File: src/rtl/modmul_issue_if.sv
// Operand handshake, reducer valid-only link and result stream of the Barrett issue front end.
interface modmul_issue_if;
   logic [31:0] in_a;
   logic [31:0] in_b;
   logic        in_valid;
   logic        in_ready;
   logic [63:0] red_din;
   logic        red_din_valid;
   logic [31:0] red_dout;
   logic        red_dout_valid;
   logic [31:0] out_data;
   logic        out_valid;
   logic        out_ready;
   logic        busy;
   logic [2:0]  err;

   modport slave (
      input  in_a, in_b, in_valid, red_dout, red_dout_valid, out_ready,
      output in_ready, red_din, red_din_valid, out_data, out_valid, busy, err
   );

   modport master (
      output in_a, in_b, in_valid, red_dout, red_dout_valid, out_ready,
      input  in_ready, red_din, red_din_valid, out_data, out_valid, busy, err
   );
endinterface

File: src/rtl/modmul_issue.sv
// Two-stage 32x32 product pipeline feeding a non-stallable Barrett reducer,
// with credit admission so every reducer result has a guaranteed FIFO slot.
module modmul_issue #(
   parameter logic [31:0] PARAM_MOD  = 32'd4294966657,
   parameter int          RED_LAT    = 13,
   parameter int          FIFO_DEPTH = 16
) (
   input logic           clk,
   input logic           rst_b,
   modmul_issue_if.slave bus
);
   localparam int AW = $clog2(FIFO_DEPTH);
   localparam int CW = AW + 1;
   localparam int GW = $clog2(RED_LAT + 3);
   localparam logic [GW-1:0] GUARD_INIT = GW'(RED_LAT + 2);

   logic [CW-1:0] inflight;
   logic [CW-1:0] count;
   logic [CW:0]   credit_used;
   logic [GW-1:0] guard;
   logic [AW-1:0] wptr;
   logic [AW-1:0] rptr;
   logic [31:0]   mem [FIFO_DEPTH];
   logic [31:0]   head;
   logic [31:0]   a_q;
   logic [31:0]   b_q;
   logic [63:0]   prod_q;
   logic [2:1]    vld_pipe;
   logic [2:0]    err_q;
   logic          accept;
   logic          ret;
   logic          full;
   logic          wr;
   logic          rd;

   // Each accepted pair holds one credit from accept until its result leaves the FIFO.
   assign credit_used  = {1'b0, inflight} + {1'b0, count};
   assign bus.in_ready = (credit_used < (CW+1)'(FIFO_DEPTH)) && !rst_b && (guard == '0);
   assign accept       = bus.in_valid && bus.in_ready;
   assign ret          = bus.red_dout_valid && (inflight != '0);
   assign full         = (count == CW'(FIFO_DEPTH));
   assign rd           = bus.out_valid && bus.out_ready;
   assign wr           = ret && (!full || rd);

   always_ff @(posedge clk) begin
      if (rst_b) begin
         vld_pipe <= '0;
         a_q      <= '0;
         b_q      <= '0;
         prod_q   <= '0;
      end else begin
         vld_pipe <= {vld_pipe[1], accept};
         if (accept) begin
            a_q <= bus.in_a;
            b_q <= bus.in_b;
         end
         if (vld_pipe[1]) prod_q <= 64'(a_q) * 64'(b_q);
      end
   end

   // Guard outlasts the reducer pipe, so results issued before reset drain silently.
   always_ff @(posedge clk) begin
      if (rst_b) begin
         inflight <= '0;
         guard    <= GUARD_INIT;
         err_q    <= '0;
      end else begin
         if (accept && !ret)      inflight <= inflight + CW'(1);
         else if (!accept && ret) inflight <= inflight - CW'(1);
         if (guard != '0) guard <= guard - GW'(1);
         if (bus.red_dout_valid && full && !rd) err_q[0] <= 1'b1;
         if (bus.red_dout_valid && inflight == '0 && guard == '0) err_q[1] <= 1'b1;
         if (accept && (bus.in_a >= PARAM_MOD || bus.in_b >= PARAM_MOD)) err_q[2] <= 1'b1;
      end
   end

   always_ff @(posedge clk) begin
      if (wr) mem[wptr] <= bus.red_dout;
   end

   // head mirrors mem[rptr] so out_data comes straight from a register.
   always_ff @(posedge clk) begin
      if (rst_b) begin
         wptr  <= '0;
         rptr  <= '0;
         count <= '0;
         head  <= '0;
      end else begin
         if (wr) wptr <= wptr + AW'(1);
         if (rd) rptr <= rptr + AW'(1);
         count <= count + CW'(wr) - CW'(rd);
         if (wr && (count == '0 || (count == CW'(1) && rd))) head <= bus.red_dout;
         else if (rd)                                          head <= mem[rptr + AW'(1)];
      end
   end

   assign bus.red_din       = prod_q;
   assign bus.red_din_valid = vld_pipe[2];
   assign bus.out_data      = head;
   assign bus.out_valid     = (count != '0);
   assign bus.busy          = (inflight != '0) || (count != '0);
   assign bus.err           = err_q;
endmodule

File: src/flat_wrapper.sv
// flat-port wrapper written by rule: the top's interface ports become plain ports
module modmul_issue_flat 
#(
   parameter logic [31:0] PARAM_MOD  = 32'd4294966657,
   parameter int          RED_LAT    = 13,
   parameter int          FIFO_DEPTH = 16
)
  (clk, rst_b, bus_in_a, bus_in_b, bus_in_valid, bus_red_dout, bus_red_dout_valid, bus_out_ready, bus_in_ready, bus_red_din, bus_red_din_valid, bus_out_data, bus_out_valid, bus_busy, bus_err);
  modmul_issue_if bus_i ();
  input logic clk;
  input logic rst_b;
  input wire logic [$bits(bus_i.in_a)-1:0] bus_in_a;
  input wire logic [$bits(bus_i.in_b)-1:0] bus_in_b;
  input wire logic [$bits(bus_i.in_valid)-1:0] bus_in_valid;
  input wire logic [$bits(bus_i.red_dout)-1:0] bus_red_dout;
  input wire logic [$bits(bus_i.red_dout_valid)-1:0] bus_red_dout_valid;
  input wire logic [$bits(bus_i.out_ready)-1:0] bus_out_ready;
  output wire logic [$bits(bus_i.in_ready)-1:0] bus_in_ready;
  output wire logic [$bits(bus_i.red_din)-1:0] bus_red_din;
  output wire logic [$bits(bus_i.red_din_valid)-1:0] bus_red_din_valid;
  output wire logic [$bits(bus_i.out_data)-1:0] bus_out_data;
  output wire logic [$bits(bus_i.out_valid)-1:0] bus_out_valid;
  output wire logic [$bits(bus_i.busy)-1:0] bus_busy;
  output wire logic [$bits(bus_i.err)-1:0] bus_err;
  assign bus_i.in_a = bus_in_a;
  assign bus_i.in_b = bus_in_b;
  assign bus_i.in_valid = bus_in_valid;
  assign bus_i.red_dout = bus_red_dout;
  assign bus_i.red_dout_valid = bus_red_dout_valid;
  assign bus_i.out_ready = bus_out_ready;
  assign bus_in_ready = bus_i.in_ready;
  assign bus_red_din = bus_i.red_din;
  assign bus_red_din_valid = bus_i.red_din_valid;
  assign bus_out_data = bus_i.out_data;
  assign bus_out_valid = bus_i.out_valid;
  assign bus_busy = bus_i.busy;
  assign bus_err = bus_i.err;
  modmul_issue #(.PARAM_MOD(PARAM_MOD), .RED_LAT(RED_LAT), .FIFO_DEPTH(FIFO_DEPTH)) u_core (.clk(clk), .rst_b(rst_b), .bus(bus_i));
endmodule
File: config.mk
export PLATFORM = ihp-sg13g2
export DESIGN_NAME = modmul_issue_flat
export DESIGN_NICKNAME = d
export VERILOG_FILES = /design/src/rtl/modmul_issue_if.sv /design/src/rtl/modmul_issue.sv /design/src/flat_wrapper.sv
export SDC_FILE = /design/constraint.sdc
export NUM_CORES = 2
export LEC_CHECK = 0
export BUFFER_PORTS_ARGS = -buffer_cell sg13g2_buf_2
export CAP_MARGIN = 10
export CORE_MARGIN = 20
export CORE_UTILIZATION = 55
export CTS_CLUSTER_DIAMETER = 150
export CTS_CLUSTER_SIZE = 7
export DETAILED_ROUTE_END_ITERATION = 8
export PLACE_DENSITY = 0.82
export SETUP_SLACK_MARGIN = 0.05
export SLEW_MARGIN = 20
export SYNTH_ARGS = -nofsm -noshare
export SYNTH_HDL_FRONTEND = slang
export SYNTH_SLANG_ARGS = --single-unit
File: constraint.sdc
create_clock -name clk -period 12.96 [get_ports clk]
set_input_delay 1.944 -clock clk [delete_from_list [all_inputs] [get_ports clk]]
set_output_delay 1.944 -clock clk [all_outputs]
set_load 0.01 [all_outputs]
==> results by group <==
Outcome
  – Outcome: complete, but fails checks
  – Failing checks: max-fanout violations

Setup path
  – Critical path class: flop to flop
  – Slack of the worst reg-to-reg path: 5.75 ns
  – CP required: 13.22 ns
  – Largest fanout on the critical path: 8
  – Slowest stage delay, CP: 0.33 ns
  – CP max-delay cell: o21ai_1
  – Crit path launch: u_core.b_q[5]
  – CP most frequent cell: xnor2_1
  – Critical path startpoint category: flop
  – Critical path capture point type: flop
  – CP Data Arrival Time: 7.46 ns
  – Worst R2R Start: u_core.b_q[5]

Placed design
  – PortBufs: 203
  – Post-DP Area: 145,000 sq um
  – Gp weighted congestion: 0.532
  – HPWL after DPL: 255,000 microns
  – Dpl ws: 5.86 ns

GRT
  – Largest net degree at the start of global routing: 17
  – Initial antenna violation count: 1
  – Number of global-route vias before repair: 70,300
  – First-pass GRT wire length: 489,000 microns
  – Overflow after GRT: 0
  – GRT Total Usage: 12.9%

STA
  – Worst slew margin: 44.8%
  – Final-report max-slew violation count: 0
  – Unrepaired setup endpoints after global routing: no
  – Setup TNS: 0 ns
  – Min Tclk post-route: 7.21 ns
  – Final WS setup: 5.75 ns
  – Max-fanout violation count: 1
  – Final hold vios: 0
  – Worst Hold Slack: 0.299 ns
  – Finish-stage setup viols: 0
  – Slew @ Worst Pin: 1.38 ns
  – Fmax: 139 MHz
  – Worst Skew: 0.0803 ns
  – Final period util: 55.6%

Floorplanning
  – Initial core utilization: 55.6%
  – Ports: 204
  – Tap cells: 0
  – Die width: 556 microns
  – Die height: 556 microns
  – Row count: 135
  – Core ar.: 263,000 sq um
  – Total Die Area: 309,000 sq um

Final layout
  – Area delta synth->final: 3.07%
  – Share of cells above drive strength 1: 3.33%
  – Final instance area: 151,000 sq um
  – Final #Nets: 11,400
  – ANT cells: 0

Power and ir drop
  – Leak: 7860 nW
  – NetSw: 1.17 mW
  – Worst VDD drop: 2.22 mV
  – Combinational power share: 12.7%
  – PD cells: 41.4 nW/um^2
  – Sw frac: 18.7%
  – Pint: 5.06 mW
  – Power share of the clock group: 35.0%
  – Flop pwr share: 52.3%

Clock tree
  – Post-CTS Repair Setup Buffers: 0
  – TritonCTS Buffers: 118
  – Clk Latency, worst-skew pair: 0.42 ns
  – Clock sink total: 699
  – CTS tree: built
  – CTS Hold Buffers Added: 0
  – Reg clk slew, reported paths: 0.03 ns
  – H-tree Lvls: 4
  – Root buffer cell: buf_16
  – Resize count post-CTS: 0
  – Deepest clock path buffer count: 3

Routing
  – Residual DRC: 0
  – Final WL: 320,000 microns
  – Vias per inst: 6.60
  – Antenna-violating nets left: 0
  – Via count: 74,400
  – Wire per inst: 28.4 microns
  – DRT Pass-1 Iters: 5
  – DR iter-0 viols: 5,333

Logic synthesis
  – Netlist cell types: 40
  – Ranking of synthesized cells by area: dfrbpq_1, xnor2_1, nand2_1
  – Synth Register Bits: 699
  – Sequential element share of the synthesized area: 23.4%
  – Primary FF master, synth: dfrbpq_1
  – Largest area contributor in the netlist: dfrbpq_1
  – Cells after Synth: 10,700
  – Post-Syn Area: 146,000 sq um
  – Syn_area_per_cell: 13.6 sq um
  – Yosys top cell area share: 23.4%
  – Yosys warns: 1

Worst hold path
  – Min-delay worst type: flop to flop
  – HP Start: u_core.b_q[25]

Job
  – Max cap viols: 0
## per-layer routing
| layer | up-vias | share of wire [%] | wire [microns] | GRT usage, % |
|---|---|---|---|---|
| Metal1 | 36700 | - | - | - |
| Metal2 | 34300 | 50 | 162000 | 31.9 |
| Metal3 | 3342 | 42 | 135000 | 19.8 |
| Metal4 | 67 | 6.9 | 22100 | 0.937 |
| Metal5 | - | 0.37 | 1180 | 0.125 |
## cells in the final DEF, fill, tap and decap left out, drive strengths merged, types with 166 or more instances in the layout
cell / synthesis / final
buf: 1313 / 1161
a21o: 198 / 198
or2: 215 / 215
tiehi: 1 / 699
nor2b: 166 / 166
mux2: 587 / 587
inv: 171 / 174
nand2: 1723 / 1723
and2: 245 / 245
a22oi: 265 / 265
xnor2: 1431 / 1431
xor2: 485 / 485
nor2: 629 / 629
nand3: 181 / 181
o21ai: 822 / 822
nand4: 259 / 259
dfrbpq: 699 / 699
a21oi: 575 / 575
## kinds of logic after synthesis
logic type,count (synthesis),synth area share (%)
buffers and inverters,1484,10.4
multiplexers,747,11.5
XOR/XNOR,1916,19.0
other,1,0.00497
AO/OA/AOI/OAI,1927,13.1
AND/OR/NAND/NOR,3947,22.6
flip-flops,699,23.4
## synthesized netlist by cell type (all sizes together), types with 166 or more instances
master	count
xor2	485
inv	171
or2	215
and2	245
nor2b	166
nand2	1723
a21oi	575
nand4	259
mux2	587
a22oi	265
a21o	198
buf	1313
o21ai	822
nand3	181
nor2	629
xnor2	1431
dfrbpq	699
## power groups by stage
stage | clock [mW] | sequential, mW | combinational [mW]
after floorplan | 0 | 3.24 | 0.582
after global placement | 0 | 3.26 | 0.735
after detailed placement | 0 | 3.28 | 0.756
after CTS | 2.18 | 3.26 | 0.778
after global routing | 2.27 | 3.27 | 0.839
final | 2.18 | 3.26 | 0.794
## area by class of cell
| type | count | area [sq um] |
|---|---|---|
| clock inverters | 3 | 20.0 |
| repair buffers | 1031 | 7850 |
| tie cells | 699 | 5070 |
| inverters | 171 | 933 |
| multi-input cells | 8537 | 96700 |
| fillers | 13900 | 112000 |
| clock buffers | 130 | 5880 |
| flip-flops and latches | 699 | 34200 |
## sequential cells by signal (all words and copies together) (netlist names)
| signal | count |
|---|---|
| u_core.count | 5 |
| u_core.wptr | 4 |
| u_core.vld_pipe | 2 |
| u_core.bus.err | 3 |
| u_core.bus.out_data | 32 |
| u_core.inflight | 5 |
| u_core.rptr | 4 |
| u_core.a_q | 32 |
| u_core.b_q | 32 |
| u_core.guard | 4 |
| u_core.mem | 512 |
| u_core.bus.red_din | 64 |
## worst paths after layout
| check | end | cells after the start |
|---|---|---|
| setup / recovery | u_core.bus.red_din[61] | 38 |
| hold / removal | u_core.b_q[25] | 2 |
| setup reg to reg | u_core.bus.red_din[61] | 38 |
| hold reg to reg | u_core.b_q[25] | 2 |
## stage by stage
| stage | util (%) | instances | power (mW) |
|---|---|---|---|
| after detailed placement | 55.1 | 11100 | 4.03 |
| after global placement | 55.1 | 11100 | 4.00 |
| after global routing | 57.3 | 11300 | 6.38 |
| after CTS | 57.3 | 11300 | 6.21 |
| final | 57.3 | 11300 | 6.23 |
| after floorplan | - | 11400 | 3.83 |
## critical path: cells and delay by family, from the launching register on
kind | cells | cell delay [ns]
and+or+nand+nor | 3 | 0.39
DFF | 1 | 0.22
buffers and inverters | 11 | 2.01
xor gates and xnor gates | 13 | 2.10
AOI/OAI and AO/OA | 10 | 2.04
muxes | 1 | 0.23
Power figures use the tool's default switching activity.
